`src/rtl/inst_fetch_stage_pkg.sv`:
```
// Shared fetch-stage definitions: widths, NOP encoding, reset/exception defaults, IF/ID payload.
package inst_fetch_stage_pkg;

    localparam int unsigned XLEN      = 32;
    localparam int unsigned INST_W    = 32;

    localparam logic [INST_W-1:0] NOP_INST       = INST_W'(0);
    localparam logic [XLEN-1:0]   DEF_RESET_PC   = 32'h0000_0000;
    localparam logic [XLEN-1:0]   DEF_EXC_VECTOR = 32'h8000_0004;

    typedef struct packed {
        logic [INST_W-1:0] inst;
        logic [XLEN-1:0]   pc;
        logic [XLEN-1:0]   pc_plus4;
        logic              valid;
    } if_id_t;

    localparam if_id_t IF_ID_BUBBLE = '{inst: NOP_INST, pc: XLEN'(0), pc_plus4: XLEN'(0), valid: 1'b0};

    // Sequential PC: low 31 bits wrap, mode bit 31 is preserved.
    function automatic logic [XLEN-1:0] pc_plus4(input logic [XLEN-1:0] pc);
        return {pc[XLEN-1], pc[XLEN-2:0] + (XLEN-1)'(4)};
    endfunction

endpackage

```
`src/rtl/inst_fetch_stage_if_id_reg.sv`:
```
// IF/ID pipeline register: reset/bubble > load > hold.
module inst_fetch_stage_if_id_reg
    import inst_fetch_stage_pkg::*;
(
    input  logic   clk,
    input  logic   reset,
    input  logic   i_load,
    input  logic   i_bubble,
    input  if_id_t i_d,
    output if_id_t o_q
);

    if_id_t r_q;

    always_ff @(posedge clk) begin
        if (reset || i_bubble) begin
            r_q <= IF_ID_BUBBLE;
        end else if (i_load) begin
            r_q <= i_d;
        end
    end

    assign o_q = r_q;

endmodule

```
`src/rtl/inst_fetch_stage.sv`:
```
// IF stage: PC register, next-PC selection and IF/ID register.
// Optional perf counters enabled by defining INST_FETCH_PERF_EN.
module inst_fetch_stage
    import inst_fetch_stage_pkg::*;
#(
    parameter logic [31:0] RESET_PC   = DEF_RESET_PC,
    parameter logic [31:0] EXC_VECTOR = DEF_EXC_VECTOR
)
(
    input  logic        clk,
    input  logic        reset,
    input  logic        Stall,
    input  logic        Flush,
    input  logic        BranchTaken,
    input  logic [31:0] BranchTarget,
    input  logic        JumpTaken,
    input  logic [31:0] JumpTarget,
    input  logic        ExcReq,
    output logic [31:0] InstAddr,
    input  logic [31:0] InstData,
    output logic [31:0] IF_ID_Inst,
    output logic [31:0] IF_ID_PC,
    output logic [31:0] IF_ID_PCPlus4,
`ifdef INST_FETCH_PERF_EN
    output logic [31:0] FetchCount,
    output logic [31:0] StallCount,
`endif
    output logic        IF_ID_Valid
);

    logic [31:0] r_pc;
    logic [31:0] w_pc_next;
    logic [31:0] w_pc_plus4;
    logic        w_redirect;
    logic        w_bubble;
    logic        w_load;
    if_id_t      w_d;
    if_id_t      w_q;
    logic        w_unused;

    assign w_redirect = ExcReq | BranchTaken | JumpTaken;
    assign w_bubble   = w_redirect | Flush;
    assign w_load     = ~Stall;
    assign w_pc_plus4 = pc_plus4(r_pc);
    assign InstAddr   = {r_pc[31:2], 2'b00};

    // Branches keep the current mode bit; jumps (jr) may change it.
    always_comb begin
        w_pc_next = w_pc_plus4;
        if (ExcReq) begin
            w_pc_next = EXC_VECTOR;
        end else if (BranchTaken) begin
            w_pc_next = {r_pc[31], BranchTarget[30:2], 2'b00};
        end else if (JumpTaken) begin
            w_pc_next = {JumpTarget[31:2], 2'b00};
        end else if (Stall) begin
            w_pc_next = r_pc;
        end
    end

    always_ff @(posedge clk) begin
        if (reset) begin
            r_pc <= RESET_PC;
        end else begin
            r_pc <= w_pc_next;
        end
    end

    assign w_d = '{inst: InstData, pc: InstAddr, pc_plus4: w_pc_plus4, valid: 1'b1};

    inst_fetch_stage_if_id_reg u_if_id_reg (
        .clk      (clk),
        .reset    (reset),
        .i_load   (w_load),
        .i_bubble (w_bubble),
        .i_d      (w_d),
        .o_q      (w_q)
    );

    assign IF_ID_Inst    = w_q.inst;
    assign IF_ID_PC      = w_q.pc;
    assign IF_ID_PCPlus4 = w_q.pc_plus4;
    assign IF_ID_Valid   = w_q.valid;

`ifdef INST_FETCH_PERF_EN
    logic [31:0] r_fetch_count;
    logic [31:0] r_stall_count;

    // Fetch counts real loads into IF/ID; stall counts held cycles not overridden by a redirect.
    always_ff @(posedge clk) begin
        if (reset) begin
            r_fetch_count <= 32'd0;
            r_stall_count <= 32'd0;
        end else begin
            if (w_load && !w_bubble) begin
                r_fetch_count <= r_fetch_count + 32'd1;
            end
            if (Stall && !w_redirect) begin
                r_stall_count <= r_stall_count + 32'd1;
            end
        end
    end

    assign FetchCount = r_fetch_count;
    assign StallCount = r_stall_count;
`endif

    assign w_unused = &{1'b0, BranchTarget[31], BranchTarget[1:0], JumpTarget[1:0]};

endmodule

```
`config.mk`:
```
export PLATFORM = asap7
export DESIGN_NAME = inst_fetch_stage
export DESIGN_NICKNAME = d
export VERILOG_FILES = /design/src/rtl/inst_fetch_stage_pkg.sv /design/src/rtl/inst_fetch_stage_if_id_reg.sv /design/src/rtl/inst_fetch_stage.sv
export SDC_FILE = /design/constraint.sdc
export NUM_CORES = 1
export LEC_CHECK = 0
export BUFFER_PORTS_ARGS = -buffer_cell BUFx2_ASAP7_75t_R
export CELL_PAD_IN_SITES_DETAIL_PLACEMENT = 0
export CELL_PAD_IN_SITES_GLOBAL_PLACEMENT = 2
export CORE_AREA = 0.5 0.5 22.2 15.9
export CORNER = TC
export CTS_CLUSTER_DIAMETER = 5
export CTS_CLUSTER_SIZE = 8
export DETAILED_ROUTE_END_ITERATION = 10
export DIE_AREA = 0 0 22.7 16.4
export HOLD_SLACK_MARGIN = 6.0
export PLACE_DENSITY = 0.8
export SYNTH_ARGS = -nofsm -noshare
export SYNTH_HDL_FRONTEND = slang
export SYNTH_SLANG_ARGS = --single-unit
```
`constraint.sdc`:
```
# times in ps, capacitances in fF
create_clock -name clk -period 305 [get_ports clk]
set_input_delay 15.25 -clock clk [delete_from_list [all_inputs] [get_ports clk]]
set_output_delay 15.25 -clock clk [all_outputs]
set_load 0.5 [all_outputs]
```
==> After elaboration in Yosys (flattened, before gate mapping) <==
Index checks and enable logic that the tools add are counted.
{ "word_totals": {"elab_cells": 24, "output_inout_bits": 129, "inputBits": 103, "register_bits": 127} }
{ "op_classes": {"reduce_logical": 5, "n_mux": 4, "add_sub_neg": 1, "bitwise_logic": 3, "eq_ne": 3} }
{ "op_table": {"columns": ["op", "count"], "rows": [
  ["32-bit 2-to-1 mux", 3],
  ["31-bit by 3-bit adder with 31-bit output (second input constant)", 1],
  ["31-bit 2-to-1 mux", 1],
  ["4-bit by 1-bit inequality test with 1-bit output (second input constant)", 1],
  ["4-bit OR reduction", 1],
  ["3-bit by 1-bit inequality test with 1-bit output (second input constant)", 1],
  ["1-bit bitwise OR", 3],
  ["2-bit by 1-bit inequality test with 1-bit output (second input constant)", 1],
  ["2-bit AND reduction", 1],
  ["2-bit nonzero test", 1],
  ["2-bit OR reduction", 1],
  ["1-bit logical OR", 1]
]} }

==> Logic depth before layout (Yosys ltp) <==
Gate-level depths: netlist (run 1).
{ "depth": {"ltp_word": 5, "mapped_depth": 7, "ltp_nobuf": 5} }

==> Modules after synthesis <==
Synthesis (run 1) repeated with hierarchy kept, for this count alone.
{ "unflattened": {"hier_cells": 906, "area_unflattened_um2": 105.515} }
{ "by_module_without_submodules": {"columns": ["module", "seq_area_each_um2", "cells_per_inst", "instances", "area_each_um2"], "rows": [
  ["inst_fetch_stage_if_id_reg", 28.285, 517, 1, 63.583],
  ["inst_fetch_stage", 8.748, 389, 1, 41.932]
]} }

==> Least setup slack after synthesis (run 1) <==
Ideal clock, no wire load.
{ "synth_path": {"kind": "flip-flop to flip-flop", "startpoint": "register r_pc[13]", "endpoint": "register u_if_id_reg.r_q, in the netlist u_if_id_reg.o_q[25]", "synth_period_minus_slack_ps": 307.2, "path_slack_ps": -2.2, "t_arrival_ps": 286.9, "stages_incl_launch_ff": 7, "setup_time_ps": 20.3, "cell_sequence": "DFFHQNx1 > BUFx6f > OR5x1 > OR5x1 > OR4x1 > NAND2x1 > AO32x2"} }
{ "synth_between": {"elab_chain_len": 1} }
{ "synth_lines": {"columns": ["element", "line", "source"], "rows": [
  ["start, declared", "inst_fetch_stage.sv:31", "logic [31:0] r_pc;"],
  ["start signal, assigned", "inst_fetch_stage.sv:65", "r_pc <= w_pc_next;"],
  ["31-bit by 3-bit adder with 31-bit output", "inst_fetch_stage_pkg.sv:22", "return {pc[XLEN-1], pc[XLEN-2:0] + (XLEN-1)'(4)};"],
  ["end signal, assigned", "inst_fetch_stage_if_id_reg.sv:19", "r_q <= i_d;"],
  ["end, declared", "inst_fetch_stage_if_id_reg.sv:13", "if_id_t r_q;"]
]} }
Every way passes these cells.
A chain may end at the register's enable or synchronous reset.

==> Final worst setup path (run 1) <==
{ "layout_path": {"startpoint": "register r_pc[2]", "endpoint": "register r_pc[15]"} }
{ "layout_between": {"elab_chain_len": 4} }
{ "layout_lines": {"columns": ["element", "line", "source"], "rows": [
  ["31-bit by 3-bit adder with 31-bit output", "inst_fetch_stage_pkg.sv:22", null],
  ["31-bit 2-to-1 mux", "inst_fetch_stage.sv:56", "end else if (Stall) begin"],
  ["32-bit 2-to-1 mux", "inst_fetch_stage.sv:54", "end else if (JumpTaken) begin"],
  ["32-bit 2-to-1 mux", "inst_fetch_stage.sv:52", "end else if (BranchTaken) begin"]
]} }
Every way passes these cells. The select of a mux whose other input is x is not followed.

==> results of run 1 <==
-- state kept, by name, summed over array words and instances, names as in the netlist --
register and cells:
u_if_id_reg.o_q 92, r_pc 30
-- cell type report --
type,instances,area [µm²]
Timing Repair Buffer,429,32.4
Tap cell,112,3.27
Multi-Input combinational cell,416,43.2
Sequential cell,122,35.6
Tie cell,6,0.262
Clock inverter,2,0.146
Clock buffer,29,7.42
Inverter,134,5.88
Fill cell,1675,199
-- path summary, 6_finish.rpt --
kind / to / slack (ps)
worst max-delay path: r_pc[15] / 7
worst min-delay path: r_pc[2] / 10
worst max register to register: r_pc[15] / 7
worst min register to register: u_if_id_reg.o_q[27] / 57
-- cells in the final DEF (no fill, tap or decap), types with 8 or more instances in the layout --
cell | synthesis | routed
BUFx2 | 85 | 382
INVx1 | 134 | 133
DFFHQNx1 | 122 | 122
OA211x2 | 82 | 82
NAND2x1 | 52 | 52
OR2x2 | 49 | 49
BUFx3 | 2 | 46
AO21x1 | 31 | 31
OR3x1 | 30 | 30
OA21x2 | 24 | 24
OR4x1 | 23 | 23
NOR2x1 | 21 | 21
AND2x2 | 18 | 18
BUFx16f | 0 | 16
AND3x1 | 13 | 13
AO32x1 | 10 | 10
AOI21x1 | 9 | 9
XNOR2x2 | 8 | 8
BUFx10 | 0 | 8
-- power breakdown --
part,total (µW),internal [µW],switching [µW]
logic,175,97.6,77.0
registers,494,488,5.74
clock network,737,507,230
-- per-stage QoR --
| step | instance area (µm²) | setup TNS, ps | hold WS [ps] | util | cells |
|---|---|---|---|---|---|
| 6_report | 128 | 0 | 9.97 | 0.391 | 1250 |
| 2_1_floorplan | 91.4 | 0 | 22.2 | - | 766 |
| 3_5_place_dp | 109 | 0 | 39.7 | 0.331 | 1055 |
| 5_1_grt | 128 | -0.00716 | 6.06 | 0.391 | 1250 |
| 3_3_place_gp | 109 | 0 | 39.6 | 0.331 | 1055 |
| 4_1_cts | 128 | 0 | 7.24 | 0.390 | 1246 |
-- metal layers --
| metal | up-vias | share of wire | track usage |
|---|---|---|---|
| M6 | 0 | 0 | 0 |
| M5 | 0 | 0.035 | 0.0208 |
| M1 | 3240 | - | - |
| M3 | 538 | 0.43 | 0.166 |
| M4 | 160 | 0.096 | 0.0416 |
| M2 | 4343 | 0.44 | 0.228 |
| M7 | - | 0 | 0 |
-- cells by family after synthesis --
family,Yosys count,share of synthesized area
compound gates,193,0.245
xor+xnor,10,0.0176
flops,122,0.390
simple gates,213,0.211
other cells,1,0.000480
buf+inv,222,0.136
-- critical path: cells and delay by family, from the launching register on --
kind / cells / cell delay [ps]
AO/OA/AOI/OAI: 2 / 58
buffers and inverters: 1 / 25
flip-flops: 1 / 56
AND/OR/NAND/NOR: 3 / 145
-- timing repair --
item	4_1_cts	5_1_grt
endpoints found under the hold margin	63	0
endpoints found under the setup margin	0	5
setup buffers	0	4
hold buffers	160	0
==> results.toml, run 1 <==
[logic_synthesis]
synth_common_cells = "134 x INVx1, 122 x DFFHQNx1, 85 x BUFx2, 82 x OA211x2, 52 x NAND2x1"
syn_area_um2 = 91.2
synth.area.top_cells = "DFFHQNx1 39%, OA211x2 10%, BUFx2 6.8%"
syn_area_per_cell_um2 = 0.120
seq_area_frac_synth = 0.390
yosysMostFrequentCell = "INVx1"
async_flop_share = 0
ys_ff_latch = 122
synth_cell_types = 34
synthFlopType = "DFFHQNx1"
yosysWarnings = 1
synthCells = 761
synth_largest_area_cell = "DFFHQNx1"
synth.top_cell.area_share = 0.390

[route]
detailroute.via_count = 8281
dr.pass1.iters = 4
drt-initial-drc-count = 269
wl_per_cell_um = 2.26
wl_m2_um = 1240
drc_errors = 0
viasPerCell = 6.62
final_antenna_net_count = 0
wl_um = 2830
wl_m3_um = 1220
route.m4.wl_um = 271

[worst_setup_path]
arrival_ps = 367
critPathMaxFanout = 12
r2r_start = "r_pc[2]"
critPathKind = "flip-flop to flip-flop"
reg2regPathDepth = 6
crit_required_ps = 373
startpoint_type = "flip-flop"
setup.worst_path.end_class = "flip-flop"
worst_path_largest_cell_delay_ps = 63
crit_slowest_cell = "OR5x1"
crit_start = "r_pc[2]"
crit_chain = "OR5x1 -> OR3x1 -> BUFx6f -> OR4x1 -> AO21x1 -> OA211x2"

[floorplan]
dieArea_um2 = 372
ios = 232
coreArea_um2 = 327
start_util = 0.278
placementRows = 56
die_w_um = 22.7
die_h_um = 16.4

[run]
drv_cap = 0

[cts]
ctsResizeCount = 0
cts-root-buf = "BUFx8"
htreeDepth = 4
cts_made_buffers = 17
clk_pin_slew_worst_paths_ps = 12
cts_buffer_depth = 2
cts_num_sinks = 122
cts_tree = "built"
insertion_delay_ps = 78

[place]
dpl.hpwl_um = 2020
post-place-ws_ps = 9.78
portBuffers = 220
gp_congestion = 0.560

[timing]
maxSlewViolCount = 0
max_clock_freq_ghz = 3.35
finClkSkew_ps = 6.11
tightest_slew_ps = 131
maxSlewHeadroom = 0.590
setup_slack_ps = 6.79
period_needed_ps = 298
period_share = 0.978
hold_viol = 0
setup_violations = 0

[hold_path]
whs_path_depth = 4
holdCritStartpoint = "JumpTarget[2]"
hp-class = "input pin to flip-flop"

[layout]
drive_gt1_frac = 0.572
antenna_cells = 0
nNetsFinal = 1229
syn_to_final_growth_pct = 40.5

[pwr]
leakage_uw = 0.127
power_uw = 1410
power.density_mw_per_mm2 = 11000
ir_worst_vdd_mv = 6.89

[outcome]
status = "finished, final reports clean"

[global_routing]
grt_overflow = 0
grt_pass1_vias = 7726
grt_pass1_wl_um = 4180
grt_max_degree = 64
grt.total_usage = 0.0928
No activity file was read; power rests on OpenSTA's default activity.
==> inputs of run 2 (changes only) <==
Settings changed: CORE_AREA 0.5 0.5 22.2 15.9 to 0.5 0.5 18.4 18.6, CTS_BUF_LIST set to BUFx4_ASAP7_75t_R, DIE_AREA 0 0 22.7 16.4 to 0 0 18.9 19.1, PLACE_DENSITY 0.8 to 0.81.
==> results.toml, run 2 (same netlist as run 1, synthesis figures left out) <==
[route]
wl_um = 2680
wl_per_cell_um = 2.09
final_antenna_net_count = 0
drt-initial-drc-count = 130
viasPerCell = 6.46
detailroute.via_count = 8289
dr.pass1.iters = 4
drc_errors = 0

[pwr]
swShare = 0.289
comb_power_share = 0.177
power.density_mw_per_mm2 = 7880
seqPwrFrac = 0.495
p_int_uw = 699
power_switching_uw = 285
power_uw = 984
ir_worst_vdd_mv = 2.16
leakage_uw = 0.120
pwr-share-clk = 0.328

[place]
dpl.hpwl_um = 1970
gp_congestion = 0.561
portBuffers = 220

[worst_setup_path]
worst_path_largest_cell_delay_ps = 63
critPathKind = "flip-flop to flip-flop"
startpoint_type = "flip-flop"
worst-path-buf-inv = 2
crit_chain = "OR5x1 -> OR3x1 -> BUFx3 -> OR4x1 -> OA21x2 -> AO32x1 -> BUFx2"
arrival_ps = 372
critPathMaxFanout = 5
setup.worst_path.end_class = "flip-flop"
crit_family = "simple AND/OR/NAND/NOR gates"
crit_required_ps = 377
crit_slowest_cell = "DFFHQNx1"

[layout]
antenna_cells = 0
nNetsFinal = 1241
drive_gt1_frac = 0.578
largest_reg_flops = 92
layout_common_cells = "393 x BUFx2, 133 x INVx1, 122 x DFFHQNx1, 82 x OA211x2, 52 x NAND2x1"
fin_util = 0.394
syn_to_final_growth_pct = 37.1
final_common_cell = "BUFx2"

[timing]
holdWs_ps = 7.49
hold_viol = 0
rsz0062_at_grt = "true"
max_clock_freq_ghz = 3.33
period_needed_ps = 300
setup_violations = 0
maxSlewViolCount = 0
setup_tns_ps = 0
maxSlewHeadroom = 0.636
finClkSkew_ps = 5.16
tightest_slew_ps = 116
period_share = 0.983

[cts]
clk_pin_slew_worst_paths_ps = 26
cts_buffer_depth = 2
cts_made_buffers = 17
cts_num_sinks = 122
htreeDepth = 4
insertion_delay_ps = 76
cts_tree = "built"
cts-root-buf = "BUFx4"

[global_routing]
grt_max_degree = 49
grt_pass1_wl_um = 4050
grt.total_usage = 0.0905
grt_overflow = 0
grt_pass1_vias = 7799

[floorplan]
coreArea_um2 = 318
dieArea_um2 = 361
start_util = 0.287
die_h_um = 19.1
placementRows = 66
die_w_um = 18.9
ios = 232

[hold_path]
hp-class = "input pin to flip-flop"

[outcome]
status = "finished, final reports clean"

[run]
drv_cap = 0
-- run 2: worst paths after layout --
| path | startpoint | end | slack, ps | cells past startpoint |
|---|---|---|---|---|
| setup reg to reg | r_pc[4] | r_pc[30] | 5 | 7 |
| setup / recovery | r_pc[4] | r_pc[30] | 5 | 7 |
| hold / removal | BranchTarget[20] | r_pc[20] | 7 | 6 |
| hold reg to reg | u_if_id_reg.o_q[23] | u_if_id_reg.o_q[23] | 55 | 1 |
-- run 2: final cells by class --
type,count,area [µm²]
clock buffers,17,1.74
well taps,132,3.85
tie cells,6,0.262
inverters,134,5.88
fillers,1756,193
clock inverters,15,1.43
multi-input cells,416,43.2
flip-flops and latches,122,35.6
repair buffers,441,33.1
-- run 2: power by group through the flow --
| stage | logic (µW) | registers (µW) | clock network (µW) |
|---|---|---|---|
| 2_1_floorplan | 93.2 | 507 | 0 |
| 3_3_place_gp | 135 | 507 | 0 |
| 3_5_place_dp | 135 | 507 | 0 |
| 4_1_cts | 173 | 487 | 329 |
| 5_1_grt | 183 | 487 | 343 |
| 6_report | 174 | 487 | 323 |
-- run 2: stage by stage --
step,instances,setup slack [ps],area [µm²]
3_5_place_dp,1074,5.40,109
3_3_place_gp,1074,9.91,109
5_1_grt,1283,-2.48,125
6_report,1283,5.09,125
4_1_cts,1274,2.55,124
2_1_floorplan,766,1.11,91.4
-- run 2: tightest hold or removal path: stages --
cell and delay, ps:
BUFx2 15, BUFx2 17, INVx1 9, AO21x1 18
BUFx2 17, OAI22x1 8
-- run 2: layer usage --
layer,wire (µm),track usage,vias up,part of all wire
M1,-,-,3265,-
M2,1120,0.206,4386,0.42
M3,1230,0.174,489,0.46
M4,219,0.0353,149,0.082
M5,111,0.0277,0,0.041
M6,0,0,0,0
M7,0,0,-,0
-- run 2: what timing repair did --
item / 4_1_cts / 5_1_grt
pin swaps: 0 / 6
hold endpoints to repair: 70 / 8
gates resized for setup: 0 / 1
setup endpoints to repair: 1 / 4
setup buffers: 1 / 2
hold buffers: 167 / 8
==> inputs of run 3 (changes only) <==
Settings changed: CAP_MARGIN set to 25, CORE_AREA 0.5 0.5 18.4 18.6 to 0.5 0.5 17.5 17.7, DIE_AREA 0 0 18.9 19.1 to 0 0 18 18.2, PLACE_DENSITY 0.81 to 0.85.
Clock period 305 ps to 320 ps, I/O delays scaled along.
==> results.toml, run 3 (same netlist as run 1, synthesis figures left out) <==
[cts]
cts_buffer_depth = 2
cts_num_sinks = 122
htreeDepth = 4
insertion_delay_ps = 76
clk_pin_slew_worst_paths_ps = 24
cts_made_buffers = 17
cts_tree = "built"
cts-root-buf = "BUFx4"

[hold_path]
holdCritStartpoint = "BranchTarget[3]"
whs_path_depth = 4
min_to = "r_pc[3]"
hp-class = "input pin to flip-flop"

[route]
drt-initial-drc-count = 167
wl_per_cell_um = 2.08
wl_um = 2610
viasPerCell = 6.50
detailroute.via_count = 8166
dr.pass1.iters = 6
final_antenna_net_count = 0
drc_errors = 0

[timing]
maxSlewViolCount = 0
period_share = 0.978
finClkSkew_ps = 6.76
rsz0062_at_grt = "false"
max_clock_freq_ghz = 3.20
setup_violations = 0
setup_slack_ps = 7.06
hold_viol = 0
tightest_slew_ps = 110
period_needed_ps = 313
maxSlewHeadroom = 0.656
setup_tns_ps = 0

[global_routing]
grt_max_degree = 47
grt_pass1_wl_um = 3860
grt_pass1_vias = 7645
grt_overflow = 0
grt.total_usage = 0.0958

[floorplan]
die_w_um = 18
placementRows = 63
ios = 232
coreArea_um2 = 288
start_util = 0.316
die_h_um = 18.2
dieArea_um2 = 328

[run]
drv_cap = 0

[layout]
final_common_cell = "BUFx2"
syn_to_final_growth_pct = 34.9
layout_common_cells = "377 x BUFx2, 133 x INVx1, 122 x DFFHQNx1, 82 x OA211x2, 52 x NAND2x1"
drive_gt1_frac = 0.569
antenna_cells = 0
num-fill-cells = 1604
nNetsFinal = 1221
largest_reg_flops = 92

[pwr]
power_switching_uw = 254
power.density_mw_per_mm2 = 7530
ir_worst_vdd_mv = 2.20
pwr-share-clk = 0.323
seqPwrFrac = 0.502
p_int_uw = 672
comb_power_share = 0.175
swShare = 0.274
leakage_uw = 0.118

[worst_setup_path]
setup.worst_path.end_class = "flip-flop"
timing.rr.end = "r_pc[27]"
startpoint_type = "flip-flop"
r2r_start = "r_pc[11]"
rrSetupSlack_ps = 7
reg2regPathDepth = 7
critPathKind = "flip-flop to flip-flop"
critPathMaxFanout = 5
arrival_ps = 374
crit_required_ps = 382

[place]
gp_congestion = 0.546
portBuffers = 220
post-place-ws_ps = 20.8
dpl.hpwl_um = 1900

[outcome]
status = "finished, final reports clean"
[run 3: cell types whose count changed in the layout (fill, tap and decap cells not counted)]
cell,previous run,this run
BUFx2,393,377
BUFx3,44,39
BUFx4,17,20
BUFx6f,4,5
CKINVDCx5p33,1,0
INVx2,6,7
INVx3,4,3
INVx6,3,0
OR4x1,22,23
OR4x2,1,0
[run 3: worst max-delay path by stage]
stage,from,endpoint,slack (ps)
floorplan,r_pc[13],u_if_id_reg.o_q[25],13
global placement,r_pc[15],r_pc[29],22
detailed placement,r_pc[15],r_pc[29],21
CTS,r_pc[15],r_pc[29],2
global route,r_pc[12],r_pc[29],0.8
finish,r_pc[11],r_pc[27],7
[run 3: timing repair]
action                     CTS  global route
setup endpoints to repair    0             2
hold endpoints to repair    64             5
setup buffers                0             6
hold buffers               154             5
resized for setup            0             1
[run 3: area by class of cell]
| type | count | area (µm²) | area share |
|---|---|---|---|
| multi-input combinational | 416 | 43.2 | 0.351 |
| sequential | 122 | 35.6 | 0.289 |
| timing repair buffer | 421 | 31.6 | 0.257 |
| inverter | 134 | 5.88 | 0.0478 |
| tap | 126 | 3.67 | 0.0299 |
| clock buffer | 20 | 2.04 | 0.0166 |
| clock inverter | 11 | 0.744 | 0.00605 |
| tie | 6 | 0.262 | 0.00213 |
[run 3: worst max-delay path, stage by stage (launching register included)]
cell	delay, ps
DFFHQNx1	60
OR5x1	57
BUFx3	28
OR4x1	49
OA21x2	31
OR4x1	39
AOI21x1	13
BUFx2	21
[run 3: metal layers]
layer	track usage	vias up	routed length [µm]
M5	0.0252	0	96
M7	0	-	0
M6	0	0	0
M3	0.188	516	1220
M2	0.227	4274	1080
M4	0.0268	152	210
M1	-	3224	-
[run 3: through the flow]
| step | std cells | hold WS, ps | utilization | power (µW) | instance area [µm²] |
|---|---|---|---|---|---|
| floorplan | 766 | 23.0 | - | 572 | 91.4 |
| CTS | 1245 | 6.03 | 0.423 | 928 | 122 |
| detailed placement | 1060 | 40.2 | 0.375 | 610 | 108 |
| global route | 1256 | 6.02 | 0.426 | 951 | 123 |
| global placement | 1060 | 40.0 | 0.375 | 610 | 108 |
| finish | 1256 | 9.35 | 0.426 | 926 | 123 |
[run 3: power groups by stage]
| stage | Clock [µW] | Sequential [µW] | Combinational (µW) |
|---|---|---|---|
| floorplan | 0 | 483 | 88.8 |
| global placement | 0 | 484 | 127 |
| detailed placement | 0 | 484 | 127 |
| CTS | 303 | 465 | 160 |
| global route | 316 | 465 | 170 |
| finish | 299 | 465 | 162 |
